This run uses the ASAP7 PDK with modified .lib files. The gates' delay, capacitance and power values were changed, so the results differ from those of the original ASAP7. The other PDK files (.lef, .gds, wire RC) are unchanged.

==> src/rtl/cabac_encoder.sv <==
// cabac_encoder: binary arithmetic encoder engine (regular/bypass bins, flush).
// 9-bit range, 10-bit low, one renormalisation shift per cycle, serial output,
// outstanding-bit resolution with a saturating counter.
// Optional feature: define CABAC_ENC_BIN_COUNT_EN to add the bin_count output.
module cabac_encoder #(
  parameter int OUTSTANDING_W = 8
) (
  input  logic       clk,
  input  logic       reset_n,
  input  logic       bin_valid,
  output logic       bin_ready,
  input  logic       bin_val,
  input  logic       bypass,
  input  logic [7:0] pState_in,
  input  logic       flush,
  output logic       bit_valid,
  output logic       bit_out,
  output logic       done,
  output logic       ovf_err
`ifdef CABAC_ENC_BIN_COUNT_EN
  ,
  output logic [15:0] bin_count
`endif
);

  localparam logic [2:0] S_IDLE     = 3'd0;
  localparam logic [2:0] S_RENORM   = 3'd1;
  localparam logic [2:0] S_EMIT     = 3'd2;
  localparam logic [2:0] S_FL_PUT   = 3'd3;
  localparam logic [2:0] S_FL_TAIL0 = 3'd4;
  localparam logic [2:0] S_FL_TAIL1 = 3'd5;

  localparam logic [OUTSTANDING_W-1:0] OUT_ZERO = {OUTSTANDING_W{1'b0}};
  localparam logic [OUTSTANDING_W-1:0] OUT_MAX  = {OUTSTANDING_W{1'b1}};
  localparam logic [OUTSTANDING_W-1:0] OUT_ONE  = {{(OUTSTANDING_W-1){1'b0}}, 1'b1};

  // LPS sub-range, bit-exact with the decoder: (((range>>5)*q)>>3)+4
  function automatic logic [8:0] calc_rlps(input logic [8:0] rng, input logic [6:0] q);
    logic [10:0] prod;
    prod = {7'd0, rng[8:5]} * {4'd0, q};
    return {1'b0, prod[10:3]} + 9'd4;
  endfunction

  logic [2:0]               state_q, state_d, ret_q, ret_d;
  logic [9:0]               low_q, low_d;
  logic [8:0]               range_q, range_d;
  logic [OUTSTANDING_W-1:0] outstanding_q, outstanding_d;
  logic                     first_bit_q, first_bit_d;
  logic                     flushing_q, flushing_d;
  logic                     put_q, put_d;
  logic                     bit_valid_q, bit_valid_d;
  logic                     bit_out_q, bit_out_d;
  logic                     done_q, done_d;
  logic                     ovf_q, ovf_d;
  logic                     bin_ready_q, bin_ready_d;

  logic                     put_req_s, put_b_s, inc_out_s;
  logic [2:0]               put_ret_s, renorm_next_s;
  logic [10:0]              ext_s;
  logic [8:0]               rlps_s, rng_tmp_s;
  logic [9:0]               low_tmp_s;

  // Next-state: bin/flush acceptance, renorm step, PutBit and serial emission
  always_comb begin
    state_d       = state_q;
    ret_d         = ret_q;
    low_d         = low_q;
    range_d       = range_q;
    outstanding_d = outstanding_q;
    first_bit_d   = first_bit_q;
    flushing_d    = flushing_q;
    put_d         = put_q;
    bit_valid_d   = 1'b0;
    bit_out_d     = 1'b0;
    done_d        = 1'b0;
    ovf_d         = ovf_q;
    put_req_s     = 1'b0;
    put_b_s       = 1'b0;
    put_ret_s     = S_IDLE;
    inc_out_s     = 1'b0;
    ext_s         = 11'd0;
    rlps_s        = 9'd0;
    rng_tmp_s     = 9'd0;
    low_tmp_s     = 10'd0;
    renorm_next_s = S_RENORM;

    case (state_q)
      S_IDLE: begin
        if (bin_valid) begin
          if (bypass) begin
            ext_s = {low_q, 1'b0} + (bin_val ? {2'b00, range_q} : 11'd0);
            put_ret_s = S_IDLE;
            state_d   = S_IDLE;
            if (ext_s >= 11'd1024) begin
              put_req_s = 1'b1;
              put_b_s   = 1'b1;
              low_d     = ext_s[9:0];
            end else if (ext_s < 11'd512) begin
              put_req_s = 1'b1;
              put_b_s   = 1'b0;
              low_d     = ext_s[9:0];
            end else begin
              low_d     = ext_s[9:0] - 10'd512;
              inc_out_s = 1'b1;
            end
          end else begin
            rlps_s = calc_rlps(range_q, pState_in[6:0]);
            if (bin_val == pState_in[7]) begin
              rng_tmp_s = range_q - rlps_s;
            end else begin
              low_d     = low_q + {1'b0, range_q - rlps_s};
              rng_tmp_s = rlps_s;
            end
            range_d = rng_tmp_s;
            if (rng_tmp_s < 9'd256) begin
              state_d = S_RENORM;
            end else begin
              state_d = S_IDLE;
            end
          end
        end else if (flush) begin
          rng_tmp_s  = range_q - 9'd2;
          low_d      = low_q + {1'b0, rng_tmp_s};
          range_d    = 9'd2;
          flushing_d = 1'b1;
          state_d    = S_RENORM;
        end else begin
          state_d = S_IDLE;
        end
      end
      S_RENORM: begin
        if (low_q < 10'd256) begin
          low_tmp_s = low_q;
          put_req_s = 1'b1;
          put_b_s   = 1'b0;
        end else if (low_q >= 10'd512) begin
          low_tmp_s = low_q - 10'd512;
          put_req_s = 1'b1;
          put_b_s   = 1'b1;
        end else begin
          low_tmp_s = low_q - 10'd256;
          inc_out_s = 1'b1;
        end
        low_d   = low_tmp_s << 1;
        range_d = range_q << 1;
        // After this shift the interval is normalised once range bit 7 moves up
        if (range_q[7]) begin
          renorm_next_s = flushing_q ? S_FL_PUT : S_IDLE;
        end else begin
          renorm_next_s = S_RENORM;
        end
        put_ret_s = renorm_next_s;
        state_d   = renorm_next_s;
      end
      S_EMIT: begin
        if (outstanding_q != OUT_ZERO) begin
          bit_valid_d   = 1'b1;
          bit_out_d     = ~put_q;
          outstanding_d = outstanding_q - OUT_ONE;
        end else begin
          state_d = ret_q;
        end
      end
      S_FL_PUT: begin
        put_req_s = 1'b1;
        put_b_s   = low_q[9];
        put_ret_s = S_FL_TAIL0;
        state_d   = S_FL_TAIL0;
      end
      S_FL_TAIL0: begin
        bit_valid_d = 1'b1;
        bit_out_d   = low_q[8];
        state_d     = S_FL_TAIL1;
      end
      S_FL_TAIL1: begin
        bit_valid_d   = 1'b1;
        bit_out_d     = 1'b1;
        done_d        = 1'b1;
        low_d         = 10'd0;
        range_d       = 9'd510;
        outstanding_d = OUT_ZERO;
        first_bit_d   = 1'b1;
        flushing_d    = 1'b0;
        state_d       = S_IDLE;
      end
      default: begin
        state_d = S_IDLE;
      end
    endcase

    // Deferred-carry bookkeeping: counter saturates and flags the overflow
    if (inc_out_s) begin
      if (outstanding_q == OUT_MAX) begin
        ovf_d = 1'b1;
      end else begin
        outstanding_d = outstanding_q + OUT_ONE;
      end
    end else begin
      ovf_d = ovf_q;
    end

    // PutBit: the very first bit of a slice is suppressed, then outstanding
    // bits of opposite polarity drain one per cycle in EMIT
    if (put_req_s) begin
      first_bit_d = 1'b0;
      put_d       = put_b_s;
      ret_d       = put_ret_s;
      if (!first_bit_q) begin
        bit_valid_d = 1'b1;
        bit_out_d   = put_b_s;
        state_d     = S_EMIT;
      end else if (outstanding_q != OUT_ZERO) begin
        bit_valid_d   = 1'b1;
        bit_out_d     = ~put_b_s;
        outstanding_d = outstanding_q - OUT_ONE;
        state_d       = S_EMIT;
      end else begin
        state_d = put_ret_s;
      end
    end else begin
      put_d = put_q;
    end

    bin_ready_d = (state_d == S_IDLE);
  end

  // Engine state and registered outputs
  always_ff @(posedge clk or negedge reset_n) begin
    if (!reset_n) begin
      state_q       <= S_IDLE;
      ret_q         <= S_IDLE;
      low_q         <= 10'd0;
      range_q       <= 9'd510;
      outstanding_q <= OUT_ZERO;
      first_bit_q   <= 1'b1;
      flushing_q    <= 1'b0;
      put_q         <= 1'b0;
      bit_valid_q   <= 1'b0;
      bit_out_q     <= 1'b0;
      done_q        <= 1'b0;
      ovf_q         <= 1'b0;
      bin_ready_q   <= 1'b1;
    end else begin
      state_q       <= state_d;
      ret_q         <= ret_d;
      low_q         <= low_d;
      range_q       <= range_d;
      outstanding_q <= outstanding_d;
      first_bit_q   <= first_bit_d;
      flushing_q    <= flushing_d;
      put_q         <= put_d;
      bit_valid_q   <= bit_valid_d;
      bit_out_q     <= bit_out_d;
      done_q        <= done_d;
      ovf_q         <= ovf_d;
      bin_ready_q   <= bin_ready_d;
    end
  end

  assign bin_ready = bin_ready_q;
  assign bit_valid = bit_valid_q;
  assign bit_out   = bit_out_q;
  assign done      = done_q;
  assign ovf_err   = ovf_q;

`ifdef CABAC_ENC_BIN_COUNT_EN
  logic [15:0] bin_count_q, bin_count_d;

  // Accepted-bin counter, wraps naturally, cleared together with done
  always_comb begin
    if (done_d) begin
      bin_count_d = 16'd0;
    end else if ((state_q == S_IDLE) && bin_valid) begin
      bin_count_d = bin_count_q + 16'd1;
    end else begin
      bin_count_d = bin_count_q;
    end
  end

  // Bin counter register
  always_ff @(posedge clk or negedge reset_n) begin
    if (!reset_n) begin
      bin_count_q <= 16'd0;
    end else begin
      bin_count_q <= bin_count_d;
    end
  end

  assign bin_count = bin_count_q;
`else
  // Bin counter not built in this configuration.
`endif

endmodule

==> config.mk <==
export PLATFORM = asap7
export DESIGN_NAME = cabac_encoder
export DESIGN_NICKNAME = d
export VERILOG_FILES = /design/src/rtl/cabac_encoder.sv
export SDC_FILE = /design/constraint.sdc
export NUM_CORES = 1
export LEC_CHECK = 0
export BC_NLDM_LIB_FILES = /design/modified/asap7sc7p5t_AO_RVT_FF_nldm_211120.lib /design/modified/asap7sc7p5t_INVBUF_RVT_FF_nldm_220122.lib /design/modified/asap7sc7p5t_OA_RVT_FF_nldm_211120.lib /design/modified/asap7sc7p5t_SIMPLE_RVT_FF_nldm_211120.lib /design/modified/asap7sc7p5t_SEQ_RVT_FF_nldm_220123.lib
export BUFFER_PORTS_ARGS = -buffer_cell BUFx2_ASAP7_75t_R
export CAP_MARGIN = 30
export CORE_MARGIN = 3
export CORE_UTILIZATION = 57
export CORNER = BC
export DETAILED_ROUTE_END_ITERATION = 6
export HOLD_SLACK_MARGIN = 2.0
export PLACE_DENSITY = 0.85
export SLEW_MARGIN = 20
export SYNTH_ARGS = -nofsm -noshare
export SYNTH_HDL_FRONTEND = slang
export SYNTH_SLANG_ARGS = --single-unit
==> constraint.sdc <==
# times in ps, capacitances in fF
create_clock -name clk -period 966 [get_ports clk]
set_input_delay 193.2 -clock clk [delete_from_list [all_inputs] [get_ports clk]]
set_output_delay 193.2 -clock clk [all_outputs]
set_load 0.5 [all_outputs]
==> asap7_excerpts/config.mk <==
# Some lines of asap7/config.mk
# A value set with ?= is a default, which the design's own settings replace.
export DONT_USE_CELLS          = *x1p*_ASAP7* *xp*_ASAP7*
export DONT_USE_CELLS          += SDF* ICG*
export PLACE_DENSITY ?= 0.60
export MIN_ROUTING_LAYER       ?= M2
export MIN_CLK_ROUTING_LAYER   ?= M4
export MAX_ROUTING_LAYER       ?= M7
==> asap7_excerpts/tech.lef <==
# Some lines of asap7/lef/asap7_tech_1x_201209.lef
LAYER M1
  TYPE ROUTING ;
  DIRECTION VERTICAL ;
  PITCH 0.036 ;
  WIDTH 0.018 ;
END M1
LAYER M2
  TYPE ROUTING ;
  DIRECTION HORIZONTAL ;
  WIDTH 0.018 ;
  PITCH 0.045 0.036 ;
END M2
LAYER M3
  TYPE ROUTING ;
  DIRECTION VERTICAL ;
  PITCH 0.036 ;
  WIDTH 0.018 ;
END M3
LAYER M4
  TYPE ROUTING ;
  DIRECTION HORIZONTAL ;
  PITCH 0.048 ;
  WIDTH 0.024 ;
END M4
LAYER M5
  TYPE ROUTING ;
  DIRECTION VERTICAL ;
  PITCH 0.048 ;
  WIDTH 0.024 ;
END M5
LAYER M6
  TYPE ROUTING ;
  DIRECTION HORIZONTAL ;
  PITCH 0.064 ;
  WIDTH 0.032 ;
END M6
LAYER M7
  TYPE ROUTING ;
  DIRECTION VERTICAL ;
  PITCH 0.064 ;
  WIDTH 0.032 ;
  TYPE ROUTING ;
  DIRECTION VERTICAL ;
END M7
# Some lines of asap7/lef/asap7sc7p5t_28_R_1x_220121a.lef
SITE asap7sc7p5t
  CLASS CORE ;
  SIZE 0.054 BY 0.270 ;
END asap7sc7p5t
==> asap7_excerpts/setRC.tcl <==
# Some lines of asap7/setRC.tcl
# Resistance in kohm and capacitance in fF, per um of wire. Final timing uses extracted values instead.
set_layer_rc -layer M2 -resistance 4.62311E-02 -capacitance 1.84542E-01
set_layer_rc -layer M3 -resistance 3.63251E-02 -capacitance 1.53955E-01
set_layer_rc -layer M4 -resistance 2.03083E-02 -capacitance 1.89434E-01
set_layer_rc -layer M5 -resistance 1.93005E-02 -capacitance 1.71593E-01
set_layer_rc -layer M6 -resistance 1.18619E-02 -capacitance 1.76146E-01
set_layer_rc -layer M7 -resistance 1.25311E-02 -capacitance 1.47030E-01
set_wire_rc -signal -resistance 3.23151E-02 -capacitance 1.73323E-01
set_wire_rc -clock -resistance 5.13971E-02 -capacitance 1.44549E-01
==> asap7_excerpts/modified/cells.lib <==
/* Modified .lib (not the original ASAP7 values) */
/* Excerpt of the modified library that the flow read. It holds, for a selection of cell families,
   the type with the most instances after synthesis (run 1). Some cells of the worst setup path
   after synthesis (run 1) are included. Some of that path's arcs have their delay table, with only
   the index points near the path's slews and loads. Where several tables fit an arc's edges, the
   slowest sets its delay; tables that set no delay on this path are left out. The other tables are
   samples, cut to their first index points. Units and nominal conditions, the same in each file,
   are given once. Everything else is left out. */
/* /design/modified/asap7sc7p5t_AO_RVT_FF_nldm_211120.lib (modified) */
library (asap7sc7p5t_AO_RVT_FF_nldm_211120) {
  delay_model : table_lookup;
  capacitive_load_unit (1,ff);
  leakage_power_unit : "1pW";
  time_unit : "1ps";
  voltage_unit : "1V";
  nom_voltage : 0.77;
  lu_table_template (delay_template_7x7_x1) {
    variable_1 : input_net_transition;
    variable_2 : total_output_net_capacitance;
  }
  cell (AO21x1_ASAP7_75t_R) {
    area : 0.08748;
    leakage_power () {
      value : 62.3315;
    }
    pin (Y) {
      direction : output;
      function : "(A1 * A2) + (B)";
    }
    pin (A1) {
      direction : input;
      capacitance : 0.595208;
    }
    pin (A2) {
      direction : input;
      capacitance : 0.608806;
    }
    pin (B) {
      direction : input;
      capacitance : 0.609084;
    }
  }
  cell (AO32x1_ASAP7_75t_R) {
    area : 0.11664;
    pin (Y) {
      direction : output;
      function : "(A1 * A2 * A3) + (B1 * B2)";
      timing () {
        related_pin : "B2";
        timing_sense : positive_unate;
        timing_type : combinational;
        when : "(A1 * A2 * !A3 * B1)";
        cell_rise (delay_template_7x7_x1) {
          index_1 ("10, 20");
          index_2 ("0.72, 1.44, 2.88");
          values ( \
            "16.1778, 18.7295, 23.0001", \
            "17.8015, 20.3596, 24.6336" \
          );
        }
      }
    }
    pin (A1) {
      direction : input;
      capacitance : 0.533696;
    }
    pin (A2) {
      direction : input;
      capacitance : 0.450948;
    }
    pin (A3) {
      direction : input;
      capacitance : 0.49675;
    }
    pin (B1) {
      direction : input;
      capacitance : 0.466473;
    }
    pin (B2) {
      direction : input;
      capacitance : 0.425365;
    }
  }
}
/* /design/modified/asap7sc7p5t_INVBUF_RVT_FF_nldm_220122.lib (modified) */
library (asap7sc7p5t_INVBUF_RVT_FF_nldm_211120) {
  lu_table_template (delay_template_7x7_x1) {
    variable_1 : input_net_transition;
    variable_2 : total_output_net_capacitance;
  }
  cell (BUFx2_ASAP7_75t_R) {
    area : 0.0729;
    leakage_power () {
      value : 42.6195;
    }
    pin (Y) {
      direction : output;
      function : "A";
      timing () {
        related_pin : "A";
        timing_sense : positive_unate;
        timing_type : combinational;
        cell_rise (delay_template_7x7_x1) {
          index_1 ("5, 10");
          index_2 ("1.44, 2.88");
          values ( \
            "12.5763, 14.8429", \
            "14.0875, 16.3483" \
          );
        }
      }
    }
    pin (A) {
      direction : input;
      capacitance : 0.755925;
    }
  }
  cell (INVx1_ASAP7_75t_R) {
    area : 0.04374;
    leakage_power () {
      value : 20.8744;
    }
    pin (Y) {
      direction : output;
      function : "!A";
      timing () {
        related_pin : "A";
        timing_sense : negative_unate;
        timing_type : combinational;
        cell_fall (delay_template_7x7_x1) {
          index_1 ("20, 40, 80");
          index_2 ("1.44, 2.88");
          values ( \
            "15.4435, 21.8255", \
            "19.7854, 28.4153", \
            "25.118, 36.5119" \
          );
        }
      }
    }
    pin (A) {
      direction : input;
      capacitance : 0.656367;
    }
  }
}
/* /design/modified/asap7sc7p5t_OA_RVT_FF_nldm_211120.lib (modified) */
library (asap7sc7p5t_OA_RVT_FF_nldm_211120) {
  lu_table_template (delay_template_7x7_x1) {
    variable_1 : input_net_transition;
    variable_2 : total_output_net_capacitance;
  }
  cell (OA21x2_ASAP7_75t_R) {
    area : 0.10206;
    leakage_power () {
      value : 46.1733;
    }
    pin (Y) {
      direction : output;
      function : "(A1 * B) + (A2 * B)";
      timing () {
        related_pin : "A1";
        timing_sense : positive_unate;
        timing_type : combinational;
        cell_rise (delay_template_7x7_x1) {
          index_1 ("5, 10");
          index_2 ("1.44, 2.88, 5.76");
          values ( \
            "17.5159, 20.35, 25.2044", \
            "19.1526, 21.9873, 26.838" \
          );
        }
      }
    }
    pin (A1) {
      direction : input;
      capacitance : 0.828598;
    }
    pin (A2) {
      direction : input;
      capacitance : 0.868977;
    }
    pin (B) {
      direction : input;
      capacitance : 0.85267;
    }
  }
}
/* /design/modified/asap7sc7p5t_SIMPLE_RVT_FF_nldm_211120.lib (modified) */
library (asap7sc7p5t_SIMPLE_RVT_FF_nldm_250407) {
  lu_table_template (delay_template_7x7) {
    variable_1 : input_net_transition;
    variable_2 : total_output_net_capacitance;
  }
  power_lut_template (power_template_7x7) {
    variable_1 : input_transition_time;
    variable_2 : total_output_net_capacitance;
  }
  cell (AND2x2_ASAP7_75t_R) {
    area : 0.08748;
    cell_leakage_power : 42.0392;
    leakage_power () {
      value : 42.0392;
    }
    pin (Y) {
      direction : output;
      function : "(A * B)";
    }
    pin (A) {
      direction : input;
      capacitance : 0.576838;
    }
    pin (B) {
      direction : input;
      capacitance : 0.588551;
    }
  }
  cell (AND4x1_ASAP7_75t_R) {
    area : 0.10206;
    pin (Y) {
      direction : output;
      function : "(A * B * C * D)";
      timing () {
        related_pin : "B";
        timing_sense : positive_unate;
        timing_type : combinational;
        cell_rise (delay_template_7x7) {
          index_1 ("5, 10");
          index_2 ("0.72, 1.44");
          values ( \
            "28.4691, 32.5196", \
            "29.7473, 33.7876" \
          );
        }
      }
    }
    pin (A) {
      direction : input;
      capacitance : 0.670742;
    }
    pin (B) {
      direction : input;
      capacitance : 0.626136;
    }
    pin (C) {
      direction : input;
      capacitance : 0.624353;
    }
    pin (D) {
      direction : input;
      capacitance : 0.642657;
    }
  }
  cell (FAx1_ASAP7_75t_R) {
    area : 0.20412;
    cell_leakage_power : 110.527;
    leakage_power () {
      value : 110.527;
    }
    pin (CON) {
      direction : output;
      function : "(!A * !B) + (!A * !CI) + (!B * !CI)";
      internal_power () {
        related_pin : "CI";
        rise_power (power_template_7x7) {
          index_1 ("5, 10, 20");
          index_2 ("0.72, 1.44, 2.88");
          values ( \
            "0.981005, 0.987761, 0.992738", \
            "0.966568, 0.977163, 0.986314", \
            "0.943853, 0.959305, 0.974296" \
          );
        }
      }
    }
    pin (SN) {
      direction : output;
      function : "(A * B * !CI) + (A * !B * CI) + (!A * B * CI) + (!A * !B * !CI)";
      timing () {
        related_pin : "CON";
        timing_sense : negative_unate;
        timing_type : combinational_fall;
        when : "(A * B * !CI)";
        cell_fall (delay_template_7x7) {
          index_1 ("40, 80");
          index_2 ("1.44, 2.88, 5.76");
          values ( \
            "18.3693, 24.9673, 35.413", \
            "23.2095, 32.0569, 45.927" \
          );
        }
      }
    }
    pin (A) {
      direction : input;
      capacitance : 2.02285;
    }
    pin (B) {
      direction : input;
      capacitance : 2.21956;
    }
    pin (CI) {
      direction : input;
      capacitance : 1.63478;
    }
  }
  cell (NAND2x1_ASAP7_75t_R) {
    area : 0.08748;
    cell_leakage_power : 29.2091;
    leakage_power () {
      value : 29.2091;
    }
    pin (Y) {
      direction : output;
      function : "(!A) + (!B)";
      timing () {
        related_pin : "A";
        timing_sense : negative_unate;
        timing_type : combinational;
        cell_rise (delay_template_7x7) {
          index_1 ("20, 40, 80");
          index_2 ("1.44, 2.88, 5.76");
          values ( \
            "13.0749, 16.7, 23.5422", \
            "17.4196, 22.1429, 29.8061", \
            "23.7338, 29.9548, 39.9755" \
          );
        }
      }
    }
    pin (A) {
      direction : input;
      capacitance : 1.15451;
    }
    pin (B) {
      direction : input;
      capacitance : 1.15619;
    }
  }
  cell (NOR2x1_ASAP7_75t_R) {
    area : 0.08748;
    cell_leakage_power : 18.3492;
    leakage_power () {
      value : 18.3492;
    }
    pin (Y) {
      direction : output;
      function : "(!A * !B)";
      timing () {
        related_pin : "A";
        timing_sense : negative_unate;
        timing_type : combinational;
        cell_rise (delay_template_7x7) {
          index_1 ("5, 10");
          index_2 ("0.72, 1.44");
          values ( \
            "10.9831, 14.041", \
            "12.9559, 16.1114" \
          );
        }
      }
    }
    pin (A) {
      direction : input;
      capacitance : 1.1657;
    }
    pin (B) {
      direction : input;
      capacitance : 1.18148;
    }
  }
  cell (OR3x1_ASAP7_75t_R) {
    area : 0.08748;
    cell_leakage_power : 55.3331;
    leakage_power () {
      value : 55.3331;
    }
    pin (Y) {
      direction : output;
      function : "(A) + (B) + (C)";
      timing () {
        related_pin : "C";
        timing_sense : positive_unate;
        timing_type : combinational;
        cell_fall (delay_template_7x7) {
          index_1 ("10, 20");
          index_2 ("0.72, 1.44");
          values ( \
            "22.4894, 25.2865", \
            "24.3454, 27.1296" \
          );
        }
      }
    }
    pin (A) {
      direction : input;
      capacitance : 0.908636;
    }
    pin (B) {
      direction : input;
      capacitance : 0.85233;
    }
    pin (C) {
      direction : input;
      capacitance : 0.898313;
    }
  }
  cell (TIEHIx1_ASAP7_75t_R) {
    area : 0.04374;
    cell_leakage_power : 0.354587;
    leakage_power () {
      value : 0.354587;
    }
    pin (H) {
      direction : output;
      function : "1";
    }
  }
  cell (XNOR2x2_ASAP7_75t_R) {
    area : 0.16038;
    cell_leakage_power : 118.861;
    leakage_power () {
      value : 118.861;
    }
    pin (Y) {
      direction : output;
      function : "(A * B) + (!A * !B)";
      timing () {
        related_pin : "A";
        timing_sense : non_unate;
        timing_type : combinational;
        cell_rise (delay_template_7x7) {
          index_1 ("10, 20");
          index_2 ("1.44, 2.88");
          values ( \
            "35.0251, 38.6616", \
            "38.2606, 41.8925" \
          );
        }
      }
      internal_power () {
        related_pin : "B";
        rise_power (power_template_7x7) {
          index_1 ("5, 10");
          index_2 ("1.44, 2.88, 5.76");
          values ( \
            "1.57595, 1.60082, 1.62193", \
            "1.56089, 1.58428, 1.60668" \
          );
        }
      }
    }
    pin (A) {
      direction : input;
      capacitance : 1.17964;
    }
    pin (B) {
      direction : input;
      capacitance : 1.10563;
    }
  }
}
/* /design/modified/asap7sc7p5t_SEQ_RVT_FF_nldm_220123.lib (modified) */
library (asap7sc7p5t_SEQ_RVT_FF_nldm_220123) {
  lu_table_template (delay_template_7x7) {
    variable_1 : input_net_transition;
    variable_2 : total_output_net_capacitance;
  }
  power_lut_template (passive_power_template_7x1) {
    variable_1 : input_transition_time;
  }
  cell (DFFASRHQNx1_ASAP7_75t_R) {
    area : 0.37908;
    leakage_power () {
      value : 70.5483;
    }
    pin (QN) {
      direction : output;
      function : "IQN";
      timing () {
        related_pin : "CLK";
        timing_sense : non_unate;
        timing_type : rising_edge;
        cell_rise (delay_template_7x7) {
          index_1 ("5, 10");
          index_2 ("0.72, 1.44");
          values ( \
            "50.6131, 55.4518", \
            "52.6888, 57.5414" \
          );
        }
      }
    }
    pin (CLK) {
      direction : input;
      capacitance : 0.583656;
      internal_power () {
        when : "(!D * !RESETN * !SETN * !QN)";
        rise_power (passive_power_template_7x1) {
          index_1 ("5, 10, 20");
          values ( \
            "0.45492, 0.448338, 0.441962" \
          );
        }
      }
    }
    pin (D) {
      direction : input;
      capacitance : 0.723178;
    }
    pin (RESETN) {
      direction : input;
      capacitance : 0.931374;
    }
    pin (SETN) {
      direction : input;
      capacitance : 1.35077;
    }
    ff (IQN,IQNN) {
      clear : "!SETN";
      clocked_on : "CLK";
      next_state : "!D";
      preset : "!RESETN";
    }
  }
}
Results with the modified .lib:
# Use of the excerpt's cells after synthesis (run 1)
# cell_type count total_area_um2
set synth_cells_by_type {}
lappend synth_cells_by_type {INVx1 81 3.543}
lappend synth_cells_by_type {AO21x1 62 5.424}
lappend synth_cells_by_type {AND2x2 47 4.112}
lappend synth_cells_by_type {DFFASRHQNx1 41 15.542}
lappend synth_cells_by_type {XNOR2x2 35 5.613}
lappend synth_cells_by_type {NAND2x1 32 2.799}
lappend synth_cells_by_type {OA21x2 30 3.062}
lappend synth_cells_by_type {FAx1 28 5.715}
lappend synth_cells_by_type {BUFx2 21 1.531}
lappend synth_cells_by_type {OR3x1 18 1.575}
lappend synth_cells_by_type {AO32x1 13 1.516}
lappend synth_cells_by_type {NOR2x1 13 1.137}
lappend synth_cells_by_type {AND4x1 8 0.816}
lappend synth_cells_by_type {TIEHIx1 1 0.044}
lappend synth_cells_by_type {{other types (29)} 185 24.363}
lappend synth_cells_by_type {total 615 76.793}

# Worst setup path after synthesis (run 1), arc by arc
# No wires, ideal clock.
dict set report synth_path_start {
  path_type {in2reg}
  port_arrival_ps 193.2
}
# cell_type arc edge_in_out in_slew_ps load_cap_fF arc_delay_ps
set synth_path_arcs {}
lappend synth_path_arcs {AND2x2 B->Y rise->rise 0.0 2.40 20.7}
lappend synth_path_arcs {XNOR2x2 A->Y rise->rise 16.1 1.11 36.1}
lappend synth_path_arcs {XNOR2x2 B->Y rise->fall 12.8 2.22 44.3}
lappend synth_path_arcs {FAx1 B->CON fall->rise 16.9 4.48 39.2}
lappend synth_path_arcs {FAx1 CON->SN rise->fall 67.9 1.59 22.6}
lappend synth_path_arcs {INVx1 A->Y fall->rise 33.1 1.63 22.5}
lappend synth_path_arcs {FAx1 CI->SN rise->rise 27.4 3.48 67.5}
lappend synth_path_arcs {INVx1 A->Y rise->fall 73.7 2.44 31.9}
lappend synth_path_arcs {NAND2x1 A->Y fall->rise 41.0 2.81 22.1}
lappend synth_path_arcs {FAx1 CI->CON rise->fall 25.7 1.63 21.4}
lappend synth_path_arcs {FAx1 CI->CON fall->rise 35.0 0.66 22.0}
lappend synth_path_arcs {INVx1 A->Y rise->fall 31.7 1.63 19.0}
lappend synth_path_arcs {FAx1 CI->CON fall->rise 23.3 4.63 40.9}
lappend synth_path_arcs {FAx1 B->CON rise->fall 72.3 3.45 42.4}
lappend synth_path_arcs {INVx1 A->Y fall->rise 54.5 5.25 49.6}
lappend synth_path_arcs {OR5x1 A->Y rise->rise 64.4 0.96 25.1}
lappend synth_path_arcs {AO31x2 B->Y rise->rise 11.1 1.28 17.2}
lappend synth_path_arcs {AND4x1 B->Y rise->rise 8.6 0.43 27.7}
lappend synth_path_arcs {AO32x1 B2->Y rise->rise 12.1 1.11 17.9}
lappend synth_path_arcs {XNOR2x2 B->Y rise->fall 11.2 5.49 51.9}
lappend synth_path_arcs {MAJx2 B->Y fall->fall 29.7 1.07 27.6}
lappend synth_path_arcs {MAJx2 C->Y fall->fall 8.3 1.51 21.1}
lappend synth_path_arcs {OR3x1 C->Y fall->fall 10.9 0.96 23.6}
lappend synth_path_arcs {AOI211x1 A2->Y fall->rise 10.7 0.91 10.3}
lappend synth_path_arcs {OR3x1 A->Y rise->rise 19.0 0.72 14.3}
dict set report synth_capture {
  t_arrival_ps 932.2
  t_required_ps 945.8
  slack_ps 13.6
}

Results with the modified .lib:
==> metrics.txt, run 1 <==
# TYPE chip_impl_metric gauge
chip_impl_metric{name="static_power_due_to_leakage",unit="uW"} 0.0332
chip_impl_metric{name="inserted_clock_buffers",unit=""} 5
chip_impl_metric{name="maxClockFrequency",unit="MHz"} 1080
chip_impl_metric{name="via_per_inst",unit=""} 7.64
chip_impl_info{name="critPathTopFamily",value="adder cells"} 1
chip_impl_metric{name="cts_post_setup_buffers_inserted",unit=""} 0
chip_impl_info{name="critPathSlowestCell",value="FAx1_ASAP7_75t_R"} 1
chip_impl_metric{name="design_area",unit="sq um"} 83.0
chip_impl_metric{name="detailedPlacementHpwl",unit="mm"} 1.24
chip_impl_info{name="outcome",value="complete, no violations"} 1
chip_impl_metric{name="largest_net_degree_at_the_start_of_global_routing",unit=""} 42
chip_impl_metric{name="final-setup-viol-count",unit=""} 0
chip_impl_metric{name="initial_utilization",unit="%"} 58.6
chip_impl_metric{name="synthArstFlopShare",unit="%"} 100
chip_impl_info{name="regToRegStartpoint",value="range_q[7]$_DFFE_PN1P_"} 1
chip_impl_metric{name="dr.pass1.iters",unit=""} 4
chip_impl_metric{name="synth_cell_types",unit=""} 43
chip_impl_info{name="synth-main-ff-cell",value="DFFASRHQNx1_ASAP7_75t_R"} 1
chip_impl_metric{name="placementRows",unit=""} 42
chip_impl_metric{name="synth_seq_cells",unit=""} 41
chip_impl_info{name="worst_setup_path_end_kind",value="register"} 1
chip_impl_metric{name="drt.antenna.violating_nets",unit=""} 0
chip_impl_metric{name="cp_data_required_time",unit="ps"} 994
chip_impl_metric{name="n_antenna_cell",unit=""} 0
chip_impl_info{name="critical_path.startpoint_type",value="primary input"} 1
chip_impl_metric{name="power_density_relative_to_cell_area",unit="nW/um^2"} 3090
chip_impl_metric{name="hold_buffers",unit=""} 0
chip_impl_metric{name="cts_resized",unit=""} 0
chip_impl_metric{name="route.final.wire_length",unit="mm"} 1.54
chip_impl_metric{name="cp_slowest_stage_delay",unit="ps"} 90
chip_impl_metric{name="final_worst_path_period_share",unit="%"} 95.7
chip_impl_metric{name="place_ws",unit="ps"} -6.03
chip_impl_metric{name="ir_worst_vdd",unit="mV"} 1.78
chip_impl_metric{name="drt_iter0_drc",unit=""} 177
chip_impl_info{name="hold_path.class",value="reg -> reg"} 1
chip_impl_metric{name="timing.reg2reg.worst_path_depth",unit=""} 23
chip_impl_info{name="path_cells",value="BUFx2, BUFx3, AND2x2, FAx1, INVx1, FAx1, AOI211x1, AND4x1, OR4x1, NAND2x2, INVx2, FAx1, INVx1, FAx1, FAx1, XNOR2x2, XOR2x2, INVx1, FAx1, XOR2x2, XNOR2x2, AO21x1, AO221x1, OA21x2"} 1
chip_impl_metric{name="worst_setup_hold_path_clk_slew",unit="ps"} 21
chip_impl_metric{name="clock_latency",unit="ps"} 45
chip_impl_metric{name="final_period_minus_worst_setup_slack",unit="ps"} 925
chip_impl_metric{name="chipWidth",unit="um"} 17.6
chip_impl_info{name="unrepaired_setup_endpoints_after_global_routing",value="no"} 1
chip_impl_metric{name="slew_headroom",unit="%"} 48.4
chip_impl_metric{name="port-buffer-count",unit=""} 18
chip_impl_info{name="cp_common_cell",value="FAx1_ASAP7_75t_R"} 1
chip_impl_metric{name="die_height",unit="um"} 17.6
chip_impl_metric{name="utilization",unit="%"} 63.3
chip_impl_metric{name="worst-slew-pin-transition",unit="ps"} 165
chip_impl_metric{name="worst_hold_slack",unit="ps"} 59.6
chip_impl_metric{name="place_congestion",unit=""} 0.586
chip_impl_metric{name="synth-warning-count",unit=""} 1
chip_impl_metric{name="final_net_count",unit=""} 716
chip_impl_metric{name="area_growth",unit="%"} 8.03
chip_impl_info{name="tritoncts",value="built"} 1
chip_impl_metric{name="grt_first_pass_wirelength",unit="mm"} 2.52
chip_impl_metric{name="route.vias.total",unit=""} 5797
chip_impl_metric{name="number_of_buffers_on_the_longest_clock_path",unit=""} 2
chip_impl_metric{name="critPathArrivalTime",unit="ps"} 953
chip_impl_metric{name="post_route_cells_drive_above_1_share",unit="%"} 37.2
chip_impl_metric{name="design.core.area",unit="sq um"} 131
chip_impl_metric{name="finalMaxSlewViolations",unit=""} 0
chip_impl_metric{name="critical_path_peak_fanout",unit=""} 8
chip_impl_metric{name="post_drt_wl_per_cell",unit="um"} 2.03
chip_impl_metric{name="placed_cell_area",unit="sq um"} 82.1
chip_impl_metric{name="setup.reg_to_reg.worst_slack",unit="ps"} 83
chip_impl_metric{name="hold_viol_final",unit=""} 0
chip_impl_metric{name="synth_cells",unit=""} 615
chip_impl_metric{name="numClockSinks",unit=""} 41
chip_impl_metric{name="syn-mean-instance-area",unit="sq um"} 0.125
chip_impl_info{name="worst_hold_path.endpoint",value="put_q$_DFFE_PN0P_"} 1
chip_impl_metric{name="crit_buf_inv",unit=""} 6
chip_impl_metric{name="grt_pass1_vias",unit=""} 5364
chip_impl_metric{name="h-tree-depth",unit=""} 2
chip_impl_metric{name="n_fill_cell",unit=""} 685
chip_impl_metric{name="post_synth_instance_area",unit="sq um"} 76.8
chip_impl_metric{name="design.portCount",unit=""} 19
chip_impl_metric{name="max_cap_violations",unit=""} 0
chip_impl_metric{name="track_usage",unit="%"} 6.09
chip_impl_metric{name="clock_skew",unit="ps"} 2.96
chip_impl_metric{name="grt_overflow_total",unit=""} 0
chip_impl_metric{name="post-route-drc-count",unit=""} 0
chip_impl_metric{name="synth_seq_area_share",unit="%"} 20.2
chip_impl_metric{name="postLayoutSetupSlackWorst",unit="ps"} 41.1
chip_impl_metric{name="timing.hold.worst_path_depth",unit=""} 2
chip_impl_metric{name="fp.dieArea",unit="sq um"} 310
chip_impl_info{name="r2r_end",value="low_q[6]$_DFFE_PN0P_"} 1
chip_impl_info{name="clock-root-buffer",value="BUFx4_ASAP7_75t_R"} 1
chip_impl_info{name="min_from",value="put_q$_DFFE_PN0P_"} 1
chip_impl_info{name="criticalPathCategory",value="in -> reg"} 1
[area by class of cell]
cell class                 instances  area (sq um)  share of cell area (%)
timing repair buffer              33          2.62                    3.16
sequential                        41          15.5                    18.7
tap                               84          2.45                    2.95
inverter                          83          3.66                    4.41
clock buffer                       6         0.685                   0.826
clock inverter                     2         0.190                   0.228
tie                               41          1.79                    2.16
multi-input combinational        469          56.0                    67.5
[synthesized netlist by cell type (all sizes together) (13+ instances only)]
master,instances,area [sq um]
AND2,48,4.26
AND3,32,2.83
AO21,62,5.42
AO32,13,1.52
BUF,21,1.53
DFFASRHQN,41,15.5
FA,28,5.72
INV,83,3.66
MAJ,22,2.89
NAND2,33,2.95
NOR2,13,1.14
OA21,30,3.06
OA211,22,2.57
OR2,13,1.14
OR3,20,1.78
XNOR2,39,6.31
XOR2,13,2.08
[registers in the layout, indices dropped and copies added, names as in the netlist]
name	flops
put_q	1
bit_valid	1
state_q	3
flushing_q	1
done	1
ovf_err	1
bit_out	1
low_q	10
first_bit_q	1
range_q	9
outstanding_q	8
ret_q	3
bin_ready	1
[power breakdown]
group          total, uW  switching (uW)  internal [uW]
clock               61.7            26.5           35.2
combinational        136            57.9           78.1
sequential          58.6               0           58.6
[layout by cell type, fill, tap and decap left out, drive strengths merged, types with 9 or more instances in the layout]
cell	count
NAND2	33
DFFASRHQN	41
OA21	30
OA211	22
MAJ	22
NOR2	13
OAI21	10
AND2	48
INV	85
BUF	39
AO21	62
AND3	32
OR3	20
FA	28
AO221	9
OR2	13
XOR2	13
AO32	13
XNOR2	39
TIEHI	41
[layer usage]
metal  global-route usage (%)  routed length (um)  vias to the layer above  share of wire [%]
M1                          -                   -                     2161                  -
M6                          0                   0                        0                  0
M5                       1.15                  26                        0                1.7
M2                       13.2                 515                     3245                 33
M7                          0                   0                        -                  0
M4                       1.75                 189                       19                 12
M3                       13.2                 810                      372                 53
[worst register-to-register path, stage delays in order (launching register included)]
cell                     delay (ps)
DFFASRHQNx1_ASAP7_75t_R          63
INVx1_ASAP7_75t_R                46
AND2x2_ASAP7_75t_R               52
FAx1_ASAP7_75t_R                 32
INVx1_ASAP7_75t_R                19
FAx1_ASAP7_75t_R                 90
AOI211x1_ASAP7_75t_R             44
AND4x1_ASAP7_75t_R               34
OR4x1_ASAP7_75t_R                38
NAND2x2_ASAP7_75t_R              18
INVx2_ASAP7_75t_R                29
FAx1_ASAP7_75t_R                 26
INVx1_ASAP7_75t_R                20
FAx1_ASAP7_75t_R                 34
FAx1_ASAP7_75t_R                 36
XNOR2x2_ASAP7_75t_R              45
XOR2x2_ASAP7_75t_R               48
INVx1_ASAP7_75t_R                21
FAx1_ASAP7_75t_R                 33
XOR2x2_ASAP7_75t_R               55
XNOR2x2_ASAP7_75t_R              35
AO21x1_ASAP7_75t_R               13
AO221x1_ASAP7_75t_R              17
OA21x2_ASAP7_75t_R               18
[kinds of logic after synthesis]
group	count (synthesis)	share of synthesized area (%)
AOI/OAI and AO/OA	184	28.5
DFF	41	20.2
other	1	0.0570
adders and majority gates	50	11.2
xor gates and xnor gates	52	10.9
buffers and inverters	104	6.76
and+or+nand+nor	183	22.3
[worst max-delay path by stage]
stage | from | to | depth (start not counted) | slack [ps]
after CTS | pState_in[2] | low_q[9]$_DFFE_PN0P_ | 26 | 42
after global routing | pState_in[2] | low_q[9]$_DFFE_PN0P_ | 26 | 11
final | pState_in[2] | low_q[6]$_DFFE_PN0P_ | 24 | 41
after global placement | pState_in[2] | low_q[6]$_DFFE_PN0P_ | 23 | 4
after detailed placement | pState_in[2] | low_q[6]$_DFFE_PN0P_ | 24 | -6
after floorplan | pState_in[2] | low_q[9]$_DFFE_PN0P_ | 24 | 14
[per-stage QoR]
step	power, uW	cells	setup TNS (ps)
after floorplan	179	655	0
after global placement	194	751	0
after detailed placement	196	751	-13.4
after CTS	256	759	0
after global routing	264	759	0
final	256	759	0
Power figures use the tool's default switching activity.
==> run 2, diff against run 1 <==
Settings changed: CORE_UTILIZATION 57 to 59, MAX_ROUTING_LAYER set to M5, PLACE_DENSITY 0.85 to 0.84.
Clock period 966 ps to 925 ps, I/O delays scaled along.
Results with the modified .lib:
==> run 2 against run 1 <==
Combinational power grew 9.6%. Highest routed layer unchanged. First-iteration DRC count grew 22%. Design area grew 1.1%. Largest power group unchanged. Count of clock-buffer cells in the layout is the same. Flip-flop and latch count is the same. Setup slack lost 7.7 ps.
==> metrics.txt, run 2 (synthesized netlist as in run 1, its figures left out) <==
# TYPE chip_impl_metric gauge
chip_impl_metric{name="placementRows",unit=""} 41
chip_impl_metric{name="hold_viol_final",unit=""} 0
chip_impl_metric{name="inserted_clock_buffers",unit=""} 5
chip_impl_info{name="critPathTopFamily",value="XOR/XNOR gates"} 1
chip_impl_metric{name="routed_length_on_m2",unit="um"} 503
chip_impl_info{name="unrepaired_setup_endpoints_after_global_routing",value="no"} 1
chip_impl_metric{name="cts_post_setup_buffers_inserted",unit=""} 0
chip_impl_metric{name="drt_iter0_drc",unit=""} 216
chip_impl_metric{name="design_area",unit="sq um"} 83.8
chip_impl_metric{name="track_usage",unit="%"} 8.14
chip_impl_metric{name="crit_buf_inv",unit=""} 4
chip_impl_metric{name="hold_buffers",unit=""} 0
chip_impl_metric{name="design.core.area",unit="sq um"} 126
chip_impl_metric{name="area_growth",unit="%"} 9.19
chip_impl_metric{name="power_density_relative_to_cell_area",unit="nW/um^2"} 3330
chip_impl_metric{name="slew_headroom",unit="%"} 49.4
chip_impl_metric{name="via_per_inst",unit=""} 7.58
chip_impl_metric{name="route.vias.total",unit=""} 5816
chip_impl_metric{name="dr.pass1.iters",unit=""} 4
chip_impl_metric{name="m4WireLength",unit="um"} 185
chip_impl_metric{name="drt.antenna.violating_nets",unit=""} 0
chip_impl_metric{name="final-setup-viol-count",unit=""} 0
chip_impl_metric{name="finalMaxSlewViolations",unit=""} 0
chip_impl_metric{name="clock_latency",unit="ps"} 46
chip_impl_metric{name="clock_skew",unit="ps"} 3.29
chip_impl_metric{name="numClockSinks",unit=""} 41
chip_impl_metric{name="ir_worst_vdd",unit="mV"} 1.40
chip_impl_metric{name="route.final.wire_length",unit="mm"} 1.55
chip_impl_metric{name="finalNonFillerCells",unit=""} 767
chip_impl_info{name="layout_top_registers",value="low_q: 10 flops, range_q: 9 flops, outstanding_q: 8 flops"} 1
chip_impl_metric{name="critical_path_peak_fanout",unit=""} 5
chip_impl_info{name="criticalPathCategory",value="in -> reg"} 1
chip_impl_metric{name="placed_cell_area",unit="sq um"} 82.9
chip_impl_metric{name="initial_utilization",unit="%"} 61.2
chip_impl_metric{name="place_congestion",unit=""} 0.666
chip_impl_info{name="outcome",value="complete, no violations"} 1
chip_impl_metric{name="die_height",unit="um"} 17.4
chip_impl_metric{name="static_power_due_to_leakage",unit="uW"} 0.0337
chip_impl_info{name="clock-root-buffer",value="BUFx4_ASAP7_75t_R"} 1
chip_impl_metric{name="flip_flop_count_of_the_largest_register_after_layout",unit=""} 10
chip_impl_metric{name="final_worst_path_period_share",unit="%"} 96.4
chip_impl_metric{name="maxClockFrequency",unit="MHz"} 1120
chip_impl_info{name="critical_path.startpoint_type",value="primary input"} 1
chip_impl_metric{name="post_drt_wl_per_cell",unit="um"} 2.02
chip_impl_metric{name="final_period_minus_worst_setup_slack",unit="ps"} 892
chip_impl_metric{name="cp_slowest_stage_delay",unit="ps"} 63
chip_impl_metric{name="critPathArrivalTime",unit="ps"} 920
chip_impl_metric{name="detailedPlacementHpwl",unit="mm"} 1.25
chip_impl_metric{name="h-tree-depth",unit=""} 2
chip_impl_info{name="worst_setup_path_end_kind",value="register"} 1
chip_impl_metric{name="grt_first_pass_wirelength",unit="mm"} 2.56
chip_impl_metric{name="max_cap_violations",unit=""} 0
chip_impl_info{name="registers.top_by_ff_count",value="low_q"} 1
chip_impl_metric{name="final_net_count",unit=""} 726
chip_impl_metric{name="cp_data_required_time",unit="ps"} 953
chip_impl_metric{name="fp.dieArea",unit="sq um"} 303
chip_impl_metric{name="n_antenna_cell",unit=""} 0
chip_impl_info{name="final_common_cell",value="INVx1_ASAP7_75t_R"} 1
chip_impl_info{name="cp_common_cell",value="FAx1_ASAP7_75t_R"} 1
chip_impl_metric{name="number_of_buffers_on_the_longest_clock_path",unit=""} 2
chip_impl_info{name="tritoncts",value="built"} 1
chip_impl_metric{name="worst_hold_slack",unit="ps"} 59.9
chip_impl_metric{name="post_route_cells_drive_above_1_share",unit="%"} 38.4
chip_impl_info{name="critPathSlowestCell",value="FAx1_ASAP7_75t_R"} 1
chip_impl_metric{name="post-route-drc-count",unit=""} 0
chip_impl_metric{name="dp.cells",unit=""} 759
chip_impl_metric{name="cts_resized",unit=""} 0
chip_impl_metric{name="chipWidth",unit="um"} 17.4
chip_impl_metric{name="grt_overflow_total",unit=""} 0
chip_impl_metric{name="grt_pass1_vias",unit=""} 5475
chip_impl_metric{name="worst_setup_hold_path_clk_slew",unit="ps"} 20
chip_impl_metric{name="worst-slew-pin-transition",unit="ps"} 162
chip_impl_metric{name="fin_setup_tns",unit="ps"} 0
chip_impl_info{name="hold_path.class",value="reg -> reg"} 1
chip_impl_metric{name="largest_net_degree_at_the_start_of_global_routing",unit=""} 42
chip_impl_info{name="path_cells",value="BUFx2, AND2x2, XNOR2x2, XNOR2x2, FAx1, INVx1, FAx1, XNOR2x2, XNOR2x2, FAx1, FAx1, INVx1, FAx1, FAx1, XNOR2x2, XOR2x2, INVx2, FAx1, XOR2x2, XNOR2x2, AO21x1, AO221x1, OA21x2"} 1
chip_impl_metric{name="m3RoutedLength",unit="um"} 831
chip_impl_metric{name="port-buffer-count",unit=""} 18
chip_impl_info{name="most-common-layout-cells",value="INVx1_ASAP7_75t_R, AO21x1_ASAP7_75t_R, AND2x2_ASAP7_75t_R"} 1
chip_impl_metric{name="design.portCount",unit=""} 19
==> run 2: cell types whose count changed in the layout (fill, tap and decap cells not counted) <==
cell                before  now
BUFx12_ASAP7_75t_R       0    1
BUFx3_ASAP7_75t_R       15   25
BUFx8_ASAP7_75t_R        1    0
INVx1_ASAP7_75t_R       81   79
INVx2_ASAP7_75t_R        2    4
INVx4_ASAP7_75t_R        1    2
INVx5_ASAP7_75t_R        1    0
==> run 2: tightest hold or removal path: stages, from the launching register on <==
cell	delay (ps)
DFFASRHQNx1_ASAP7_75t_R	57
NAND2x1_ASAP7_75t_R	8
OA21x2_ASAP7_75t_R	14
==> run 2: final timing paths <==
check	startpoint	to	slack, ps	cells past startpoint
worst min-delay path	put_q$_DFFE_PN0P_	put_q$_DFFE_PN0P_	60	2
min in group asynchronous	reset_n	outstanding_q[3]$_DFF_PN0_	153	1
max in group asynchronous	reset_n	range_q[8]$_DFFE_PN1P_	691	1
worst min register to register	put_q$_DFFE_PN0P_	put_q$_DFFE_PN0P_	60	2
worst max register to register	range_q[8]$_DFFE_PN1P_	low_q[6]$_DFFE_PN0P_	66	22
worst max-delay path	pState_in[2]	low_q[6]$_DFFE_PN0P_	33	23
==> run 2: power by group <==
| group | switching (uW) | leakage, uW | internal [uW] |
|---|---|---|---|
| Combinational | 61.6 | 0.0316 | 87.7 |
| Sequential | 0 | 0.00172 | 61.2 |
| Clock | 27.4 | 0.000382 | 41.0 |
==> run 2: area by class of cell <==
cell class	count	area [sq um]
Multi-Input combinational cell	469	56.0
Fill cell	650	41.7
Sequential cell	41	15.5
Clock buffer	6	0.744
Timing Repair Buffer	43	3.50
Tap cell	82	2.39
Inverter	83	3.69
Tie cell	41	1.79
Clock inverter	2	0.175
==> run 2: through the flow <==
stage	util [%]	total power (uW)	worst slack [ps]
6_report	66.8	279	33.4
5_1_grt	66.8	286	9.18
4_1_cts	66.8	279	33.5
3_5_place_dp	66.1	212	-15.8
3_3_place_gp	66.1	210	-0.954
2_1_floorplan	-	188	0.665
==> run 2: routing by layer <==
layer  track usage, %  part of all wire (%)
M5               1.12                   1.6
M6                  -                     0
M4               1.64                    12
M3               13.9                    54
M2               13.2                    33
M7                  -                     0
==> run 3, diff against run 2 <==
Settings changed: CORE_MARGIN 3 to 1, PLACE_DENSITY 0.84 to 0.75, SLEW_MARGIN 20 to 15.
Results with the modified .lib:
==> run 3 against run 2 <==
Routed wire length fell by 1.2%. Clock power up 19%. Via count is 0.33% higher. Largest power group unchanged. Count of clock-buffer cells in the layout did not move. Cell count down 0.65%. Fmax about the same. Register-to-register slack got worse by 32 ps. First-iteration DRC count down 22%. Sequential power is essentially flat. Flip-flop and latch count did not move. Global-route usage rose by 5.7 points. Non-clock buffer count decreased by 5.
==> metrics.txt, run 3 (synthesized netlist as in run 1, its figures left out) <==
# TYPE chip_impl_metric gauge
chip_impl_info{name="final_common_cell",value="INVx1_ASAP7_75t_R"} 1
chip_impl_metric{name="design.core.area",unit="sq um"} 126
chip_impl_metric{name="dr.pass1.iters",unit=""} 4
chip_impl_info{name="registers.top_by_ff_count",value="low_q"} 1
chip_impl_info{name="hold_path.class",value="reg -> reg"} 1
chip_impl_metric{name="m4WireLength",unit="um"} 135
chip_impl_metric{name="area_growth",unit="%"} 8.83
chip_impl_metric{name="final-setup-viol-count",unit=""} 0
chip_impl_info{name="clock-root-buffer",value="BUFx4_ASAP7_75t_R"} 1
chip_impl_metric{name="cts_resized",unit=""} 0
chip_impl_info{name="worst_setup_path_end_kind",value="register"} 1
chip_impl_metric{name="power_density_relative_to_cell_area",unit="nW/um^2"} 3450
chip_impl_metric{name="critPathArrivalTime",unit="ps"} 920
chip_impl_metric{name="port-buffer-count",unit=""} 18
chip_impl_metric{name="static_power_due_to_leakage",unit="uW"} 0.0335
chip_impl_metric{name="m3RoutedLength",unit="um"} 799
chip_impl_metric{name="power_consumption",unit="uW"} 289
chip_impl_metric{name="cts_post_setup_buffers_inserted",unit=""} 0
chip_impl_info{name="unrepaired_setup_endpoints_after_global_routing",value="no"} 1
chip_impl_metric{name="hold_viol_final",unit=""} 0
chip_impl_info{name="outcome",value="complete, no violations"} 1
chip_impl_metric{name="critical_path_peak_fanout",unit=""} 10
chip_impl_metric{name="hold_buffers",unit=""} 0
chip_impl_info{name="critical_path.startpoint_type",value="register"} 1
chip_impl_metric{name="via_per_inst",unit=""} 7.66
chip_impl_metric{name="max_cap_violations",unit=""} 0
chip_impl_metric{name="die_height",unit="um"} 13.4
chip_impl_metric{name="drt_iter0_drc",unit=""} 169
chip_impl_metric{name="placed_cell_area",unit="sq um"} 82.5
chip_impl_metric{name="grt_pass1_vias",unit=""} 5385
chip_impl_metric{name="clock_skew",unit="ps"} 4.32
chip_impl_metric{name="design_area",unit="sq um"} 83.6
chip_impl_metric{name="number_of_buffers_on_the_longest_clock_path",unit=""} 2
chip_impl_metric{name="design.portCount",unit=""} 19
chip_impl_metric{name="track_usage",unit="%"} 13.8
chip_impl_metric{name="route.vias.total",unit=""} 5835
chip_impl_metric{name="h-tree-depth",unit=""} 2
chip_impl_metric{name="final_net_count",unit=""} 721
chip_impl_metric{name="place_congestion",unit=""} 0.595
chip_impl_metric{name="routed_length_on_m2",unit="um"} 568
chip_impl_metric{name="post_route_cells_drive_above_1_share",unit="%"} 37.8
chip_impl_metric{name="grt_first_pass_wirelength",unit="mm"} 2.51
chip_impl_metric{name="n_fill_cell",unit=""} 711
chip_impl_metric{name="final_worst_path_period_share",unit="%"} 96.3
chip_impl_info{name="criticalPathCategory",value="reg -> reg"} 1
chip_impl_metric{name="placementRows",unit=""} 41
chip_impl_metric{name="ir_worst_vdd",unit="mV"} 1.81
chip_impl_metric{name="chipWidth",unit="um"} 13.4
chip_impl_metric{name="largest_net_degree_at_the_start_of_global_routing",unit=""} 42
chip_impl_metric{name="fp.dieArea",unit="sq um"} 180
chip_impl_metric{name="slew_headroom",unit="%"} 47.5
chip_impl_metric{name="multi_input_comb_area",unit="sq um"} 56.0
chip_impl_metric{name="maxClockFrequency",unit="MHz"} 1120
chip_impl_metric{name="worst_setup_hold_path_clk_slew",unit="ps"} 21
chip_impl_metric{name="inserted_clock_buffers",unit=""} 5
chip_impl_metric{name="clock_latency",unit="ps"} 46
chip_impl_metric{name="cp_data_required_time",unit="ps"} 953
chip_impl_metric{name="fin_setup_tns",unit="ps"} 0
chip_impl_info{name="layout_top_registers",value="low_q: 10 flops, range_q: 9 flops, outstanding_q: 8 flops"} 1
chip_impl_metric{name="grt_overflow_total",unit=""} 0
chip_impl_metric{name="post_drt_wl_per_cell",unit="um"} 2.01
chip_impl_metric{name="final_period_minus_worst_setup_slack",unit="ps"} 891
chip_impl_metric{name="post-route-drc-count",unit=""} 0
chip_impl_info{name="tritoncts",value="built"} 1
chip_impl_metric{name="drt.antenna.violating_nets",unit=""} 0
chip_impl_metric{name="detailedPlacementHpwl",unit="mm"} 1.19
chip_impl_metric{name="worst-slew-pin-transition",unit="ps"} 168
chip_impl_metric{name="n_antenna_cell",unit=""} 0
chip_impl_metric{name="dp.cells",unit=""} 754
chip_impl_info{name="most-common-layout-cells",value="INVx1_ASAP7_75t_R, AO21x1_ASAP7_75t_R, AND2x2_ASAP7_75t_R"} 1
chip_impl_metric{name="finalNonFillerCells",unit=""} 762
chip_impl_metric{name="seqCellArea",unit="sq um"} 15.5
chip_impl_metric{name="initial_utilization",unit="%"} 61.2
chip_impl_metric{name="numClockSinks",unit=""} 41
chip_impl_metric{name="finalMaxSlewViolations",unit=""} 0
chip_impl_metric{name="route.final.wire_length",unit="mm"} 1.53
chip_impl_metric{name="flip_flop_count_of_the_largest_register_after_layout",unit=""} 10
[run 3: stage by stage]
stage          util [%]  hold slack, ps  setup slack [ps]
3_3_place_gp       65.7            60.4              1.37
3_5_place_dp       65.7            61.7             -13.2
5_1_grt            66.6            63.7              1.18
6_report           66.6            62.1              33.8
2_1_floorplan         -            57.8             0.665
4_1_cts            66.6            62.2              33.0
[run 3: cell type report]
type | count | share of cell area [%]
Multi-Input combinational cell | 469 | 67.0
Sequential cell | 41 | 18.6
Inverter | 83 | 4.41
Timing Repair Buffer | 38 | 3.66
Tap cell | 82 | 2.86
Tie cell | 41 | 2.15
Clock buffer | 6 | 1.13
Clock inverter | 2 | 0.157
[run 3: layer usage]
| metal | global-route usage, % | part of all wire (%) |
|---|---|---|
| M6 | - | 0 |
| M2 | 25.1 | 37 |
| M3 | 22.9 | 52 |
| M5 | 1.98 | 1.6 |
| M4 | 1.16 | 8.8 |
| M7 | - | 0 |
[run 3: final timing paths]
kind	start	endpoint	slack, ps	depth (start not counted)
min in group asynchronous	reset_n	outstanding_q[2]$_DFF_PN0_	156	1
setup / recovery	range_q[8]$_DFFE_PN1P_	low_q[6]$_DFFE_PN0P_	34	24
hold reg to reg	put_q$_DFFE_PN0P_	put_q$_DFFE_PN0P_	62	2
hold / removal	put_q$_DFFE_PN0P_	put_q$_DFFE_PN0P_	62	2
max in group asynchronous	reset_n	range_q[1]$_DFFE_PN1P_	683	1
setup reg to reg	range_q[8]$_DFFE_PN1P_	low_q[6]$_DFFE_PN0P_	34	24
[run 3: report_power, final]
| part | internal, uW | switching (uW) |
|---|---|---|
| combinational | 84.9 | 61.2 |
| clock | 53.8 | 27.4 |
| sequential | 61.2 | 0 |
[run 3: critical path: stages, from the launching register on]
cell and delay (ps):
DFFASRHQNx1_ASAP7_75t_R 85, INVx2_ASAP7_75t_R 49, AND2x2_ASAP7_75t_R 44, XNOR2x2_ASAP7_75t_R 37, XNOR2x2_ASAP7_75t_R 43, FAx1_ASAP7_75t_R 64
INVx1_ASAP7_75t_R 28, FAx1_ASAP7_75t_R 24, XNOR2x2_ASAP7_75t_R 41, XNOR2x2_ASAP7_75t_R 48, FAx1_ASAP7_75t_R 26, FAx1_ASAP7_75t_R 20
INVx1_ASAP7_75t_R 21, FAx1_ASAP7_75t_R 26, FAx1_ASAP7_75t_R 25, BUFx3_ASAP7_75t_R 22, XNOR2x2_ASAP7_75t_R 42, XOR2x2_ASAP7_75t_R 49
INVx2_ASAP7_75t_R 14, FAx1_ASAP7_75t_R 28, XOR2x2_ASAP7_75t_R 53, XNOR2x2_ASAP7_75t_R 35, AO21x1_ASAP7_75t_R 12, AO221x1_ASAP7_75t_R 16
OA21x2_ASAP7_75t_R 18
